File: src/rtl/ml_spi_pkg.sv
// ml_spi_pkg: shared constants, state type and helpers for the SPI command
// decoder of the ML model harness.
//   - opcode constants for the four supported commands
//   - frame length and the byte count at which a frame is evaluated
//   - decoder state enum
//   - bit positions inside the STATUS reply byte
//   - checksum and status-byte helper functions
package ml_spi_pkg;

   localparam logic [7:0] OP_WRITE  = 8'h01;
   localparam logic [7:0] OP_START  = 8'h02;
   localparam logic [7:0] OP_READ   = 8'h03;
   localparam logic [7:0] OP_STATUS = 8'h04;

   localparam int         FRAME_LEN = 7;
   // Count value at which the next received byte is the checksum byte
   localparam logic [2:0] CHK_POS   = 3'(FRAME_LEN - 1);

   typedef enum logic [1:0] {
      IDLE = 2'd0,
      RECV = 2'd1,
      RESP = 2'd2
   } state_t;

   localparam int ST_BUSY  = 7;
   localparam int ST_VALID = 6;
   localparam int ST_ABORT = 2;
   localparam int ST_CHK   = 1;
   localparam int ST_CMD   = 0;

   // Running frame checksum: plain XOR of every byte seen so far
   function automatic logic [7:0] chk_accum(input logic [7:0] acc, input logic [7:0] b);
      return acc ^ b;
   endfunction

   // Assemble the STATUS reply byte from the live and sticky flags
   function automatic logic [7:0] status_byte(input logic busy, input logic valid,
                                              input logic err_abort, input logic err_chk,
                                              input logic err_cmd);
      logic [7:0] s;
      s           = 8'h00;
      s[ST_BUSY]  = busy;
      s[ST_VALID] = valid;
      s[ST_ABORT] = err_abort;
      s[ST_CHK]   = err_chk;
      s[ST_CMD]   = err_cmd;
      return s;
   endfunction

endpackage

File: src/rtl/ml_spi_cmd_decoder_queue.sv
// ml_resp_queue: up to 4-byte reply queue replayed least-significant byte first.
//   clk, rst     : clock, async active-high reset
//   i_flush      : drop all queued bytes (highest priority)
//   i_load       : parallel load i_data with i_len valid bytes
//   i_pop        : advance to the next byte
//   o_byte       : byte at the head of the queue
//   o_empty      : no bytes queued
//   o_last       : exactly one byte queued
module ml_resp_queue (
   input  logic        clk,
   input  logic        rst,
   input  logic        i_flush,
   input  logic        i_load,
   input  logic [2:0]  i_len,
   input  logic [31:0] i_data,
   input  logic        i_pop,
   output logic [7:0]  o_byte,
   output logic        o_empty,
   output logic        o_last
);

   logic [31:0] r_data;
   logic [2:0]  r_cnt;

   // Queue storage: shift right one byte per pop so the head is always [7:0]
   always_ff @(posedge clk or posedge rst) begin
      if (rst) begin
         r_data <= 32'h0000_0000;
         r_cnt  <= 3'd0;
      end else if (i_flush) begin
         r_data <= 32'h0000_0000;
         r_cnt  <= 3'd0;
      end else if (i_load) begin
         r_data <= i_data;
         r_cnt  <= i_len;
      end else if (i_pop && (r_cnt != 3'd0)) begin
         r_data <= {8'h00, r_data[31:8]};
         r_cnt  <= r_cnt - 3'd1;
      end else begin
         r_data <= r_data;
         r_cnt  <= r_cnt;
      end
   end

   assign o_byte  = r_data[7:0];
   assign o_empty = (r_cnt == 3'd0);
   assign o_last  = (r_cnt == 3'd1);

endmodule

File: src/rtl/ml_spi_cmd_decoder.sv
// ml_spi_cmd_decoder: assembles 7-byte SPI command frames (CMD, ADDR, DATA[4]
// LSB first, CHK = XOR of the first six), executes WRITE/START/READ/STATUS and
// returns one reply byte per received byte, one cycle after it.
//   clk, rst                   : clock, async active-high reset
//   i_rx_dv, i_rx_byte, i_cs_n : received byte stream and chip select
//   o_tx_dv, o_tx_byte         : reply byte for the next SPI transfer
//   o_wr_en, o_wr_addr/data    : register-file write strobe and payload
//   o_start                    : inference start pulse
//   i_busy, i_result_valid, i_result : model status and result word
module ml_spi_cmd_decoder
   import ml_spi_pkg::*;
#(
   parameter int         ADDR_W    = 8,
   parameter logic [7:0] ACK_BYTE  = 8'hAC,
   parameter logic [7:0] NAK_BYTE  = 8'hEE,
   parameter logic [7:0] FILL_BYTE = 8'h00
) (
   input  logic              clk,
   input  logic              rst,
   input  logic              i_rx_dv,
   input  logic [7:0]        i_rx_byte,
   input  logic              i_cs_n,
   output logic              o_tx_dv,
   output logic [7:0]        o_tx_byte,
   output logic              o_wr_en,
   output logic [ADDR_W-1:0] o_wr_addr,
   output logic [31:0]       o_wr_data,
   output logic              o_start,
   input  logic              i_busy,
   input  logic              i_result_valid,
   input  logic [31:0]       i_result
);

   state_t      r_state, w_state_nxt;
   logic [2:0]  r_count;
   logic [7:0]  r_chk, r_cmd, r_addr;
   logic [31:0] r_data;
   logic        r_err_chk, r_err_cmd, r_err_abort;

   logic        w_abort, w_accept, w_eval, w_chk_ok, w_to_resp;
   logic [7:0]  w_tx_byte_nxt;
   logic        w_wr_en_nxt, w_start_nxt;
   logic        w_q_load, w_q_pop, w_q_empty, w_q_last;
   logic [2:0]  w_q_len;
   logic [31:0] w_q_data;
   logic [7:0]  w_q_byte;
   logic        w_set_chk, w_set_cmd, w_set_abort, w_clr_flags;

   // Chip select only aborts an active frame/reply; when it does, a byte in
   // the same cycle is dropped.
   assign w_abort     = i_cs_n && (r_state != IDLE);
   assign w_accept    = i_rx_dv && !w_abort;
   assign w_eval      = w_accept && (r_state == RECV) && (r_count == CHK_POS);
   assign w_chk_ok    = (r_chk == i_rx_byte);
   assign w_to_resp   = w_chk_ok && ((r_cmd == OP_READ) || (r_cmd == OP_STATUS));
   assign w_q_pop     = w_accept && (r_state == RESP);
   assign w_set_abort = w_abort && (r_state == RECV) && (r_count != 3'd0);

   ml_resp_queue u_queue (
      .clk     (clk),
      .rst     (rst),
      .i_flush (w_abort),
      .i_load  (w_q_load),
      .i_len   (w_q_len),
      .i_data  (w_q_data),
      .i_pop   (w_q_pop),
      .o_byte  (w_q_byte),
      .o_empty (w_q_empty),
      .o_last  (w_q_last)
   );

   // State register
   always_ff @(posedge clk or posedge rst) begin
      if (rst) begin
         r_state <= IDLE;
      end else begin
         r_state <= w_state_nxt;
      end
   end

   // Next-state logic
   always_comb begin
      w_state_nxt = r_state;
      case (r_state)
         IDLE: begin
            if (w_accept) w_state_nxt = RECV;
            else          w_state_nxt = IDLE;
         end
         RECV: begin
            if (w_abort)     w_state_nxt = IDLE;
            else if (w_eval) w_state_nxt = w_to_resp ? RESP : IDLE;
            else             w_state_nxt = RECV;
         end
         RESP: begin
            // An empty queue here can only follow corruption; fall back to IDLE
            if (w_abort || w_q_empty)     w_state_nxt = IDLE;
            else if (w_accept && w_q_last) w_state_nxt = IDLE;
            else                           w_state_nxt = RESP;
         end
         default: w_state_nxt = IDLE;
      endcase
   end

   // Output decode: reply byte, action strobes, queue load and flag updates
   always_comb begin
      w_tx_byte_nxt = FILL_BYTE;
      w_wr_en_nxt   = 1'b0;
      w_start_nxt   = 1'b0;
      w_q_load      = 1'b0;
      w_q_len       = 3'd0;
      w_q_data      = 32'h0000_0000;
      w_set_chk     = 1'b0;
      w_set_cmd     = 1'b0;
      w_clr_flags   = 1'b0;
      if (w_eval) begin
         if (!w_chk_ok) begin
            w_tx_byte_nxt = NAK_BYTE;
            w_set_chk     = 1'b1;
         end else begin
            case (r_cmd)
               OP_WRITE: begin
                  w_wr_en_nxt   = 1'b1;
                  w_tx_byte_nxt = ACK_BYTE;
               end
               OP_START: begin
                  if (i_busy) begin
                     w_tx_byte_nxt = NAK_BYTE;
                  end else begin
                     w_start_nxt   = 1'b1;
                     w_tx_byte_nxt = ACK_BYTE;
                  end
               end
               OP_READ: begin
                  w_tx_byte_nxt = ACK_BYTE;
                  w_q_load      = 1'b1;
                  w_q_len       = 3'd4;
                  w_q_data      = i_result;
               end
               OP_STATUS: begin
                  w_tx_byte_nxt = ACK_BYTE;
                  w_q_load      = 1'b1;
                  w_q_len       = 3'd1;
                  w_q_data      = {24'h00_0000, status_byte(i_busy, i_result_valid,
                                     r_err_abort, r_err_chk, r_err_cmd)};
                  w_clr_flags   = 1'b1;
               end
               default: begin
                  w_tx_byte_nxt = NAK_BYTE;
                  w_set_cmd     = 1'b1;
               end
            endcase
         end
      end else if (r_state == RESP) begin
         w_tx_byte_nxt = w_q_byte;
      end else begin
         w_tx_byte_nxt = FILL_BYTE;
      end
   end

   // Frame assembly: byte counter, running checksum, command/address/data capture
   always_ff @(posedge clk or posedge rst) begin
      if (rst) begin
         r_count <= 3'd0;
         r_chk   <= 8'h00;
         r_cmd   <= 8'h00;
         r_addr  <= 8'h00;
         r_data  <= 32'h0000_0000;
      end else if (w_abort) begin
         r_count <= 3'd0;
         r_chk   <= 8'h00;
      end else if (w_accept) begin
         case (r_state)
            IDLE: begin
               r_cmd   <= i_rx_byte;
               r_chk   <= chk_accum(8'h00, i_rx_byte);
               r_count <= 3'd1;
            end
            RECV: begin
               if (w_eval) begin
                  r_count <= 3'd0;
                  r_chk   <= 8'h00;
               end else begin
                  r_count <= r_count + 3'd1;
                  r_chk   <= chk_accum(r_chk, i_rx_byte);
                  // DATA arrives LSB first, so shift each new byte in at the top
                  if (r_count == 3'd1) r_addr <= i_rx_byte;
                  else                 r_data <= {i_rx_byte, r_data[31:8]};
               end
            end
            default: r_count <= r_count;
         endcase
      end else begin
         r_count <= r_count;
      end
   end

   // Sticky error flags: a flag being set wins over a STATUS clear
   always_ff @(posedge clk or posedge rst) begin
      if (rst) begin
         r_err_chk   <= 1'b0;
         r_err_cmd   <= 1'b0;
         r_err_abort <= 1'b0;
      end else begin
         r_err_chk   <= w_set_chk   | (r_err_chk   & ~w_clr_flags);
         r_err_cmd   <= w_set_cmd   | (r_err_cmd   & ~w_clr_flags);
         r_err_abort <= w_set_abort | (r_err_abort & ~w_clr_flags);
      end
   end

   // Registered outputs; write address/data hold between strobes
   always_ff @(posedge clk or posedge rst) begin
      if (rst) begin
         o_tx_dv   <= 1'b0;
         o_tx_byte <= 8'h00;
         o_wr_en   <= 1'b0;
         o_wr_addr <= '0;
         o_wr_data <= 32'h0000_0000;
         o_start   <= 1'b0;
      end else begin
         o_tx_dv <= w_accept;
         o_wr_en <= w_wr_en_nxt;
         o_start <= w_start_nxt;
         if (w_accept) o_tx_byte <= w_tx_byte_nxt;
         if (w_wr_en_nxt) begin
            o_wr_addr <= ADDR_W'(r_addr);
            o_wr_data <= r_data;
         end
      end
   end

endmodule

File: config.mk
export PLATFORM = ihp-sg13g2
export DESIGN_NAME = ml_spi_cmd_decoder
export DESIGN_NICKNAME = d
export VERILOG_FILES = /design/src/rtl/ml_spi_pkg.sv /design/src/rtl/ml_spi_cmd_decoder_queue.sv /design/src/rtl/ml_spi_cmd_decoder.sv
export SDC_FILE = /design/constraint.sdc
export NUM_CORES = 1
export LEC_CHECK = 0
export BUFFER_PORTS_ARGS = -buffer_cell sg13g2_buf_2
export CAP_MARGIN = 20
export CORE_ASPECT_RATIO = 0.5
export CORE_MARGIN = 20
export CORE_UTILIZATION = 45
export CTS_BUF_LIST = sg13g2_buf_8
export CTS_CLUSTER_DIAMETER = 150
export DETAILED_ROUTE_END_ITERATION = 10
export GPL_ROUTABILITY_DRIVEN = 0
export GPL_TIMING_DRIVEN = 0
export PLACE_DENSITY = 0.66
export RECOVER_POWER = 50
export SYNTH_ARGS = -nofsm -noshare
export SYNTH_HDL_FRONTEND = slang
export SYNTH_HIERARCHICAL = 1
export SYNTH_SLANG_ARGS = --single-unit
File: constraint.sdc
create_clock -name clk -period 2.8 [get_ports clk]
set_input_delay 0 -clock clk [delete_from_list [all_inputs] [get_ports clk]]
set_output_delay 0 -clock clk [all_outputs]
set_load 0.03 [all_outputs]
After elaboration in Yosys (flattened, before gate mapping)
Index checks and enable logic that the tools add are counted.
Widths: inputs -> output; s select.
{"block": "word_totals", "reg_bits": 150, "inputBits": 46}
{"block": "classes", "addsub": 2, "eq_ne": 10, "mux": 50, "bitwise": 11, "n_reduce_logical": 28}
{"operator": "$mux 32", "count": 5}
{"operator": "$pmux 32 s2", "count": 1}
{"operator": "$mux 8", "count": 5}
{"operator": "$mux 3", "count": 8}
{"operator": "$mux 1", "count": 19}
{"operator": "$eq 8x2->1 const B", "count": 2}
{"operator": "$pmux 8 s2", "count": 1}
{"operator": "$mux 7", "count": 2}
{"operator": "$pmux 7 s2", "count": 1}
{"operator": "$pmux 3 s2", "count": 2}
{"operator": "$reduce_bool 3->1", "count": 4}
{"operator": "$logic_and 1x1->1", "count": 10}
{"operator": "$mux 2", "count": 5}
{"operator": "$reduce_and 5->1", "count": 2}
{"operator": "$eq 8x1->1 const B", "count": 1}
{"operator": "$eq 8x3->1 const B", "count": 1}
{"operator": "$eq 8x8->1", "count": 1}
{"operator": "$xor 8x8->8", "count": 1}
{"operator": "$eq 3x1->1 const B", "count": 2}
{"operator": "$pmux 2 s3", "count": 1}
{"operator": "$not 1->1", "count": 4}
{"operator": "$reduce_bool 2->1", "count": 2}
{"operator": "$reduce_or 4->1", "count": 1}
{"operator": "$add 3x1->3 const B", "count": 1}
{"operator": "other kinds (14)", "count": 19}

Logic depth before layout (Yosys ltp)
Gate-level depths: netlist of run 1.
{"block": "logic_depth", "ltp_word": 10, "ltp_mapped": 11, "depth_no_buf": 8}

By module
Netlist of run 1, hierarchy kept.
{"module": "ml_spi_cmd_decoder", "n_inst": 1, "cells_each": 400, "area_each_um2": 9274.8}
{"module": "ml_resp_queue", "n_inst": 1, "cells_each": 227, "area_each_um2": 3584.3}

Worst setup path before layout of run 1
OpenSTA, ideal clock, no wires.
{"block": "synth_path", "path_kind": "register to register", "startpoint": "reg r_cmd[3]", "endpoint": "reg u_queue.r_data[24]", "setup_time_ns": 0.117, "arrival_time_ns": 1.510, "t_required_ns": 2.683, "slack_ns": 1.173, "path_stages_with_launch": 11, "path_cell_list": "dfrbpq_1 > or4_1 > nor3_2 > and3_1 > buf_1 > nor2_1 > nor2_1 > nor2b_2 > buf_1 > and2_1 > a21o_1"}
{"block": "synth_via", "elab_chain_len": 7, "elab_cells_between_ends": 12}
{"element": "start: declaration", "line": "ml_spi_cmd_decoder.sv:36", "text": "logic [7:0] r_chk, r_cmd, r_addr;"}
{"element": "start signal: assignment", "line": "ml_spi_cmd_decoder.sv:174", "text": "r_cmd <= i_rx_byte;"}
{"element": "$eq 8x2->1 or $eq 8x3->1 (tied branches)", "line": "ml_spi_cmd_decoder.sv:120", "text": "case (r_cmd)"}
{"element": "$reduce_or 2->1 (no line) (*)"}
{"element": "$mux 1 (*)", "line": "ml_spi_cmd_decoder.sv:120"}
{"element": "$mux 1 (*)", "line": "ml_spi_cmd_decoder.sv:116", "text": "if (!w_chk_ok) begin"}
{"element": "$mux 1 (*)", "line": "ml_spi_cmd_decoder.sv:115", "text": "if (w_eval) begin"}
{"element": "named net w_q_load", "line": "ml_spi_cmd_decoder.sv:43", "text": "logic w_q_load, w_q_pop, w_q_empty, w_q_last;"}
{"element": "$mux 32", "line": "ml_spi_cmd_decoder_queue.sv:33", "text": "end else if (i_load) begin"}
{"element": "$mux 32", "line": "ml_spi_cmd_decoder_queue.sv:30", "text": "end else if (i_flush) begin"}
{"element": "end signal: assignment", "line": "ml_spi_cmd_decoder_queue.sv:34", "text": "r_data <= i_data;"}
{"element": "end signal: assignment", "line": "ml_spi_cmd_decoder_queue.sv:37", "text": "r_data <= {8'h00, r_data[31:8]};"}
{"element": "end signal: assignment", "line": "ml_spi_cmd_decoder_queue.sv:40", "text": "r_data <= r_data;"}
{"element": "end: declaration", "line": "ml_spi_cmd_decoder_queue.sv:22", "text": "logic [31:0] r_data;"}
Mark *: on every way through the listed nets, which the timed path passes. The rest lies on a longest branch.
A chain may end at the register's enable or synchronous reset.

Worst setup path after layout of run 1
{"block": "layout_path", "startpoint": "in i_rx_byte[4]", "endpoint": "reg u_queue.r_data[6]"}
{"block": "layout_via", "elab_chain_len": 5, "elab_cells_between_ends": 8}
{"element": "start: declaration", "line": "ml_spi_cmd_decoder.sv:21", "text": "input logic [7:0] i_rx_byte,"}
{"element": "$eq 8x8->1 (*)", "line": "ml_spi_cmd_decoder.sv:54", "text": "assign w_chk_ok = (r_chk == i_rx_byte);"}
{"element": "$mux 1 (*)", "line": "ml_spi_cmd_decoder.sv:116"}
{"element": "$mux 1 (*)", "line": "ml_spi_cmd_decoder.sv:115"}
{"element": "named net w_q_load", "line": "ml_spi_cmd_decoder.sv:43"}
{"element": "$mux 32", "line": "ml_spi_cmd_decoder_queue.sv:33"}
{"element": "$mux 32", "line": "ml_spi_cmd_decoder_queue.sv:30"}
Marked as above.

==> reports/metrics.yaml, run 1 <==
status: "finished with violations"
violations: "fanout limit"
cts-htree-levels: 5
grt_pass1_vias: 5717
metal2Wirelength_um: 14600
drtAntennaViolNets: 0
die_area_um2: 44500
synth_commonest_cells: "dfrbpq_1 (150), mux2_1 (87), nand3_1 (51), and2_1 (38), a22oi_1 (34)"
timing.rr.start: "r_chk[4]"
worst_pin_slew_ns: 0.367
cts_root_buffer: "buf_8"
drv_fanout: 1
ys.flop_type: "dfrbpq_1"
maxCapViolCount: 0
grt_overflow_total: 0
routed_wl_um: 26100
cts_made_buffers: 49
critPathLaunchType: "input pin"
p_seq_share_pct: 56.6
dr.pass1.iters: 5
io_buffers: 96
die_w_um: 279
synth.most_common_cell: "dfrbpq_1"
area_growth_syn_to_layout_pct: 23.4
finalSetupViolCount: 0
synth_mux_area_share_pct: 12.3
antenna_cells: 0
core_um2: 27100
seq_area_frac_synth_pct: 57.1
drt_iter0_markers: 277
clkPwrFrac_pct: 29.4
synth_comb_area_leader: "simple AND/OR/NAND/NOR gates"
rr_endpoint: "u_queue/r_data[6]"
postCtsSetupRepairBufs: 0
crit_required_ns: 2.97
cp_max_fo: 8
wl_per_cell_um: 29.7
dp_hpwl_um: 19400
dp_cells: 786
post-route-util_pct: 58.7
holdPathEnd: "u_queue/r_data[13]"
hold_path.class: "in2reg"
route.metal4.wl_um: 886
p_sw_share_pct: 20.1
synth.cell_area_um2: 12900
final_max_slew_viol_count: 0
reg2reg_slack_ns: 0.34
power_density_nw_per_um2: 424
cp.arrival_ns: 2.64
comb_power_share_pct: 14.0
ys_ff_latch: 150
syn_inst: 627
finalSetupTns_ns: 0
p_sw_uw: 1350
wl_metal3_um: 10600
rows: 30
drive_above_1_share_pct: 14.5
synth_simple_gate_area_share_pct: 15.9
dr_total_vias: 5518
clk_latency_ns: 0.30
antenna_found_initial: 0
dpl_cell_area_um2: 14200
taps: 0
stdcell_count: 880
vias_per_cell: 6.27
cellLeakagePower_uw: 0.819
fmax_ghz: 0.405
hold_buffers: 35
cts_resized: 0
ios: 97
hold_violations: 0
startpoint: "i_rx_byte[4]"
yosys_warnings: 4
yosys-top-cells-area: "dfrbpq_1 (57%), mux2_1 (12%), nand3_1 (3.6%)"
reg2reg_depth: 13
clock-sinks: 150
min_from: "i_result[13]"
holdPathStages: 4
drcViolationCount: 0
rsz0062_at_grt: "false"
ir_worst_vdd_v: 0.00457
maxSlewHeadroom_pct: 85.3
yosys.cell_types.count: 35
clock-skew-final_ns: 0.00699
clk_pin_slew_ns: 0.03
synth_top_cell_area_share_pct: 57.1
p_int_uw: 5380
nets: 918
fillers: 1376
cts_buffer_depth: 3
grt_pass1_wl_um: 40200
worstSetupPathType: "in2reg"
initial_utilization_pct: 47.5
period_share_pct: 88.3
cts_tree: "built"
post-route-min-period_ns: 2.47
grtUsageTotal_pct: 7.69
synth_nets: 673
yosys.area.top_type: "dfrbpq_1"
die_y_um: 160
grt_max_degree: 17
syn_area_per_cell_um2: 20.5
end_kind: "flop"
synth-xor-area-share_pct: 1.81
synth_compound_area_share_pct: 6.65
final_cell_area_um2: 15900
==> through the flow <==
stage / hold WS [ns] / total power [uW] / setup WS (ns)
global route: 0.0140 / 6980 / 0.157
floorplan: 0.0956 / 4470 / 0.620
detailed placement: 0.241 / 4740 / 0.407
global placement: 0.232 / 4670 / -0.194
CTS: 0.000465 / 6750 / 0.393
finish: 0.0229 / 6730 / 0.329
==> critical path: stages <==
cell,delay [ns]
dlygate4sd3_1,0.36
buf_2,0.12
xor2_1,0.12
nor4_1,0.29
nand3_1,0.27
buf_2,0.15
buf_1,0.15
nor2_1,0.29
nor2_1,0.09
buf_2,0.09
buf_1,0.14
buf_1,0.14
buf_1,0.17
a22oi_1,0.14
nand3_1,0.11
==> power groups by stage <==
stage	Clock, uW	Combinational [uW]	Sequential [uW]
final	1980	940	3810
after global placement	0	836	3840
after floorplan	0	703	3760
after detailed placement	0	900	3840
after global routing	2100	1030	3850
after CTS	2000	935	3810
==> layer usage <==
metal	global-route usage, %	vias to the layer above	share of wire [%]
Metal1	-	2832	-
Metal2	20.3	2518	56
Metal3	11.3	164	41
Metal4	0.144	4	3.4
Metal5	0	-	0.080
==> cells in the final DEF, fill, tap and decap left out, types with 4 or more instances in the layout <==
cell type      count
dfrbpq_1         150
buf_1            140
mux2_1            87
buf_2             59
buf_8             55
nand3_1           51
and2_1            38
dlygate4sd3_1     35
a22oi_1           34
inv_1             30
nor2b_1           28
nand2_1           27
o21ai_1           24
nand4_1           24
xor2_1            16
nor2_1            16
nand2b_1          10
a21o_1            10
a21oi_1            6
nor4_1             5
a221oi_1           5
buf_16             4
==> worst max path at each step <==
stage                              to  cells after the start
floorplan                     o_start                      1
global placement         o_wr_data[6]                      2
detailed placement  u_queue/r_data[6]                     13
CTS                 u_queue/r_data[6]                     13
global route        u_queue/r_data[6]                     13
finish              u_queue/r_data[6]                     15
==> sequential cells by signal (all words and copies together) (netlist names) <==
register / flops
o_wr_data: 32
r_data: 32
u_queue/r_data: 32
o_tx_byte: 8
o_wr_addr: 8
r_addr: 8
r_chk: 8
r_cmd: 8
r_count: 3
u_queue/r_cnt: 3
r_state: 2
o_start: 1
o_tx_dv: 1
o_wr_en: 1
r_err_abort: 1
r_err_chk: 1
r_err_cmd: 1
==> cell families after synthesis <==
kind of cell | Yosys count
AOI/OAI and AO/OA | 80
xor gates and xnor gates | 16
muxes | 87
buffers and inverters | 73
DFF | 150
and+or+nand+nor | 220
other | 1
==> area by class of cell <==
class	instances	area, um^2	area share (%)
Sequential cell	150	7350	46.3
Multi-Input combinational cell	403	4720	29.7
Timing Repair Buffer	194	1810	11.4
Clock buffer	49	1160	7.28
Buffer	52	670	4.22
Inverter	21	120	0.754
Clock inverter	10	54.4	0.343
Tie cell	1	7.26	0.0457
Note: power is estimated with default switching activity, not from simulation.
==> inputs of run 2 (changes only) <==
- CORE_UTILIZATION: 45 -> 30
- PLACE_DENSITY: 0.66 -> default
==> reports/metrics.yaml, run 2 (synthesis gave the netlist of run 1 again) <==
maxSlewHeadroom_pct: 85.1  # was 85.3%
area_growth_syn_to_layout_pct: 23.7  # was 23.4%
worstSetupPathType: "in2reg"  # unchanged
grt_max_degree: 17  # unchanged
hold_path.class: "in2reg"  # unchanged
maxCapViolCount: 0  # unchanged
p_sw_uw: 1350  # about the same
grt_overflow_total: 0  # unchanged
cts_root_buffer: "buf_8"  # unchanged
finalSetupViolCount: 0  # unchanged
cts_resized: 0  # unchanged
post-route-min-period_ns: 2.32  # was 2.47 ns
die_w_um: 333  # was 279 um
reg_top3: "o_wr_data: 32 flops, r_data: 32 flops, u_queue/r_data: 32 flops"  # unchanged
period_share_pct: 82.7  # was 88.3%
die_y_um: 186  # was 160 um
dr_total_vias: 5599  # was 5,518
grt_pass1_vias: 5913  # was 5,717
p_seq_share_pct: 56.6  # about the same
critPathLaunchType: "input pin"  # unchanged
violations: "fanout limit"  # unchanged
dp_cells: 786  # unchanged
holdWs_ns: 0.0345  # was 0.0229 ns
drtAntennaViolNets: 0  # unchanged
hold_violations: 0  # unchanged
rows: 38  # was 30
cp.arrival_ns: 2.49  # was 2.64 ns
io_buffers: 96  # unchanged
vias_per_cell: 6.35  # was 6.27
routed_wl_um: 28000  # was 26,100 um
drv_fanout: 1  # unchanged
drive_above_1_share_pct: 14.4  # was 14.5%
rsz0062_at_grt: "false"  # unchanged
stdcell_count: 882  # was 880
cts_buffer_depth: 3  # unchanged
cts_tree: "built"  # unchanged
worst_pin_slew_ns: 0.374  # was 0.367 ns
ios: 97  # unchanged
antenna_cells: 0  # unchanged
final_max_slew_viol_count: 0  # unchanged
end_kind: "flop"  # unchanged
final_cell_mix: "dfrbpq_1 (150), buf_1 (141), mux2_1 (87), buf_2 (58), buf_8 (55)"  # was dfrbpq_1 (150), buf_1 (140), mux2_1 (87), buf_2 (59), buf_8 (55)
clk_pin_slew_ns: 0.03  # about the same
dp_hpwl_um: 21100  # was 19,400 um
clock-sinks: 150  # unchanged
cts_made_buffers: 49  # unchanged
final_common_cell: "dfrbpq_1"  # unchanged
crit_required_ns: 2.98  # was 2.97 ns
drt_iter0_markers: 381  # was 277
clock-skew-final_ns: 0.0122  # was 0.00699 ns
power_density_nw_per_um2: 423  # was 424 nW/um^2
clkPwrFrac_pct: 29.3  # was 29.4%
p_int_uw: 5380  # about the same
comb_power_share_pct: 14.2  # was 14.0%
antenna_found_initial: 0  # unchanged
grtUsageTotal_pct: 5.99  # was 7.69%
taps: 0  # unchanged
dr.pass1.iters: 5  # unchanged
ir_worst_vdd_v: 0.00540  # was 0.00457 V
nets: 920  # was 918
fmax_ghz: 0.432  # was 0.405 GHz
cts-htree-levels: 5  # unchanged
die_area_um2: 62000  # was 44,500 um^2
fillers: 2571  # was 1,376
core_um2: 42000  # was 27,100 um^2
cp_max_fo: 8  # unchanged
clk_latency_ns: 0.31  # was 0.30 ns
initial_utilization_pct: 30.6  # was 47.5%
grt_pass1_wl_um: 42800  # was 40,200 um
wl_per_cell_um: 31.8  # was 29.7 um
p_sw_share_pct: 20.0  # was 20.1%
cellLeakagePower_uw: 1.74  # was 0.819 uW
status: "finished with violations"  # unchanged
drcViolationCount: 0  # unchanged
finalSetupTns_ns: 0  # unchanged
-- run 2: power groups by stage --
stage	clock network (uW)	registers, uW	logic [uW]
after floorplan	0	3760	703
after global placement	0	3830	843
after detailed placement	0	3830	911
after CTS	1990	3810	952
after global routing	2090	3850	1050
final	1970	3810	954
-- run 2: cell type report --
class / instances / area (um^2) / area share [%]
multi-input cells: 403 / 4720 / 29.6
clock buffers: 49 / 1160 / 7.27
flip-flops and latches: 150 / 7350 / 46.2
repair buffers: 196 / 1840 / 11.5
tie cells: 1 / 7.26 / 0.0456
plain buffers: 52 / 670 / 4.21
inverters: 21 / 120 / 0.753
clock inverters: 10 / 54.4 / 0.342
-- run 2: worst max-delay path: stages --
cell and delay [ns]:
dlygate4sd3_1 0.37, buf_2 0.12, xor2_1 0.12, nor4_1 0.28, nand3_1 0.22, buf_2 0.13
buf_1 0.15, nor2_1 0.27, nor2_1 0.09, buf_2 0.09, buf_1 0.13, buf_1 0.12
buf_1 0.16, a22oi_1 0.13, nand3_1 0.10
-- run 2: final timing paths --
check	start	end	slack, ns	cells past startpoint
worst max-delay path	i_rx_byte[2]	u_queue/r_data[8]	0.48	15
worst min register to register	r_err_abort	r_err_abort	0.30	2
worst min-delay path	i_result[14]	u_queue/r_data[14]	0.03	4
worst max register to register	r_chk[2]	u_queue/r_data[8]	0.49	13
min in group asynchronous	rst	u_queue/r_data[5]	0.08	3
max in group asynchronous	rst	o_wr_addr[3]	1.92	6
-- run 2: through the flow --
stage / power (uW) / setup WS (ns) / instance area, um^2 / utilization, %
finish: 6730 / 0.484 / 15900 / 37.9
global route: 6990 / 0.261 / 15900 / 37.9
CTS: 6750 / 0.518 / 16000 / 38.1
detailed placement: 4740 / 0.531 / 14200 / 33.8
global placement: 4670 / -0.204 / 13700 / 32.7
floorplan: 4470 / 0.620 / 12900 / -
-- run 2: layer usage --
layer	GRT usage (%)	wire length, um	vias up
Metal2	16.4	16000	2603
Metal3	8.57	11100	147
Metal4	0.0142	945	5
Metal5	0	9	-
Metal1	-	-	2844
-- run 2: what timing repair did --
action                    CTS  global route
hold endpoints to repair   60             0
hold buffers               37             0
setup buffers               0             0
==> inputs of run 3 (changes only) <==
- clock period: 2.8 -> 2.05 ns (I/O delays scaled with it)
==> reports/metrics.yaml, run 3 (synthesis gave the netlist of run 1 again) <==
worst_pin_slew_ns: 0.371  # was 0.374 ns
clk_latency_ns: 0.30  # was 0.31 ns
cts_tree: "built"  # unchanged
grtUsageTotal_pct: 5.95  # was 5.99%
cts-htree-levels: 5  # unchanged
power_density_nw_per_um2: 581  # was 423 nW/um^2
clock-sinks: 150  # unchanged
dr.pass1.iters: 5  # unchanged
die_y_um: 186  # unchanged
cts_root_buffer: "buf_8"  # unchanged
cp.arrival_ns: 2.11  # was 2.49 ns
maxCapViolCount: 0  # unchanged
cts_made_buffers: 49  # unchanged
core_um2: 42000  # unchanged
grt_pass1_vias: 5903  # was 5,913
status: "finished with violations"  # unchanged
antenna_found_initial: 0  # unchanged
p_seq_share_pct: 56.5  # was 56.6%
initial_utilization_pct: 30.6  # unchanged
critPathLaunchType: "flop"  # was input pin
ir_worst_vdd_v: 0.00898  # was 0.00540 V
reg_top3: "o_wr_data: 32 flops, r_data: 32 flops, u_queue/r_data: 32 flops"  # unchanged
period_share_pct: 94.1
nets: 917  # was 920
routed_wl_um: 27900  # was 28,000 um
total_power_uw: 9210  # was 6730 uW
crit_required_ns: 2.23  # was 2.98 ns
cellLeakagePower_uw: 1.75  # was 1.74 uW
fmax_ghz: 0.518
vias_per_cell: 6.43  # was 6.35
antenna_cells: 0  # unchanged
clkPwrFrac_pct: 29.2  # was 29.3%
final_common_cell: "dfrbpq_1"  # unchanged
wl_per_cell_um: 31.8  # about the same
hold_violations: 0  # unchanged
worstSetupPathType: "reg2reg"  # was in2reg
drv_fanout: 1  # unchanged
hold_path.class: "in2reg"  # unchanged
clock-skew-final_ns: 0.00776  # was 0.0122 ns
ios: 97  # unchanged
dp_hpwl_um: 21300  # was 21,100 um
cp_max_fo: 8  # unchanged
p_sw_share_pct: 20.2  # was 20.0%
grt_overflow_total: 0  # unchanged
drtAntennaViolNets: 0  # unchanged
taps: 0  # unchanged
final_cell_mix: "dfrbpq_1 (150), buf_1 (138), mux2_1 (87), buf_2 (65), buf_8 (55)"  # was dfrbpq_1 (150), buf_1 (141), mux2_1 (87), buf_2 (58), buf_8 (55)
p_int_uw: 7350  # was 5380 uW
io_buffers: 96  # unchanged
finalSetupViolCount: 0  # unchanged
grt_max_degree: 17  # unchanged
holdWs_ns: 0.0211  # was 0.0345 ns
grt_pass1_wl_um: 42700  # was 42,800 um
die_w_um: 333  # unchanged
drt_iter0_markers: 321  # was 381
final_max_slew_viol_count: 0  # unchanged
end_kind: "flop"  # unchanged
maxSlewHeadroom_pct: 85.2  # was 85.1%
violations: "fanout limit"  # unchanged
drcViolationCount: 0  # unchanged
cts_buffer_depth: 3  # unchanged
finalSetupTns_ns: 0  # unchanged
p_sw_uw: 1860  # was 1350 uW
dr_total_vias: 5651  # was 5,599
drive_above_1_share_pct: 15.6  # was 14.4%
rsz0062_at_grt: "false"  # unchanged
die_area_um2: 62000  # unchanged
area_growth_syn_to_layout_pct: 23.3  # was 23.7%
comb_power_share_pct: 14.2  # about the same
rows: 38  # unchanged
post-route-min-period_ns: 1.93
clk_pin_slew_ns: 0.03  # about the same
## run 3: metal layers
metal / track usage [%] / routed length [um]
Metal2: 16.0 / 15800
Metal3: 8.54 / 11000
Metal4: 0.220 / 1140
Metal5: 0 / 38
## run 3: final timing paths
path,depth (start not counted),slack [ns],from,end
max in group asynchronous,6,1.12,rst,r_data[15]
setup / recovery,11,0.12,r_cmd[3],u_queue/r_data[29]
hold / removal,4,0.02,i_result[15],u_queue/r_data[15]
setup reg to reg,11,0.12,r_cmd[3],u_queue/r_data[29]
min in group asynchronous,3,0.09,rst,u_queue/r_data[5]
hold reg to reg,2,0.30,r_err_cmd,r_err_cmd
## run 3: worst max-delay path, cell delays in order, from the launching register on
cell	delay, ns
dfrbpq_1	0.18
or4_1	0.25
nor3_2	0.13
and3_1	0.15
buf_1	0.14
nor2_1	0.09
nor2_2	0.12
nor2b_2	0.21
buf_1	0.15
buf_1	0.19
and2_1	0.13
a21o_1	0.07
## run 3: per-stage QoR
step                      utilization, %  std cells  cell area (um^2)  worst slack [ns]
after floorplan                        -        627             12900             0.423
after global placement              32.7        723             13700            0.0345
after detailed placement            33.8        786             14200            -0.256
after CTS                           37.9        878             15900            0.0243
after global routing                37.8        879             15900           0.00254
final                               37.8        879             15900             0.121
## run 3: power by group through the flow
stage / Combinational [uW] / Clock (uW) / Sequential, uW
2_1_floorplan: 960 / 0 / 5130
3_3_place_gp: 1150 / 0 / 5220
3_5_place_dp: 1250 / 0 / 5240
4_1_cts: 1300 / 2720 / 5210
5_1_grt: 1430 / 2850 / 5270
6_report: 1310 / 2690 / 5200
## run 3: repair_timing
item	CTS	global route
pin swaps	1	1
gates resized for setup	2	7
hold buffers	30	0
setup buffers	3	1
setup endpoints to repair	30	29
hold endpoints to repair	53	0
## run 3: final cells by class
| cell class | instances | area (um^2) |
|---|---|---|
| tie cells | 1 | 7.26 |
| clock buffers | 49 | 1160 |
| plain buffers | 52 | 670 |
| multi-input cells | 403 | 4740 |
| repair buffers | 193 | 1760 |
| flip-flops and latches | 150 | 7350 |
| clock inverters | 10 | 54.4 |
| inverters | 21 | 120 |
| fillers | 2573 | 26100 |
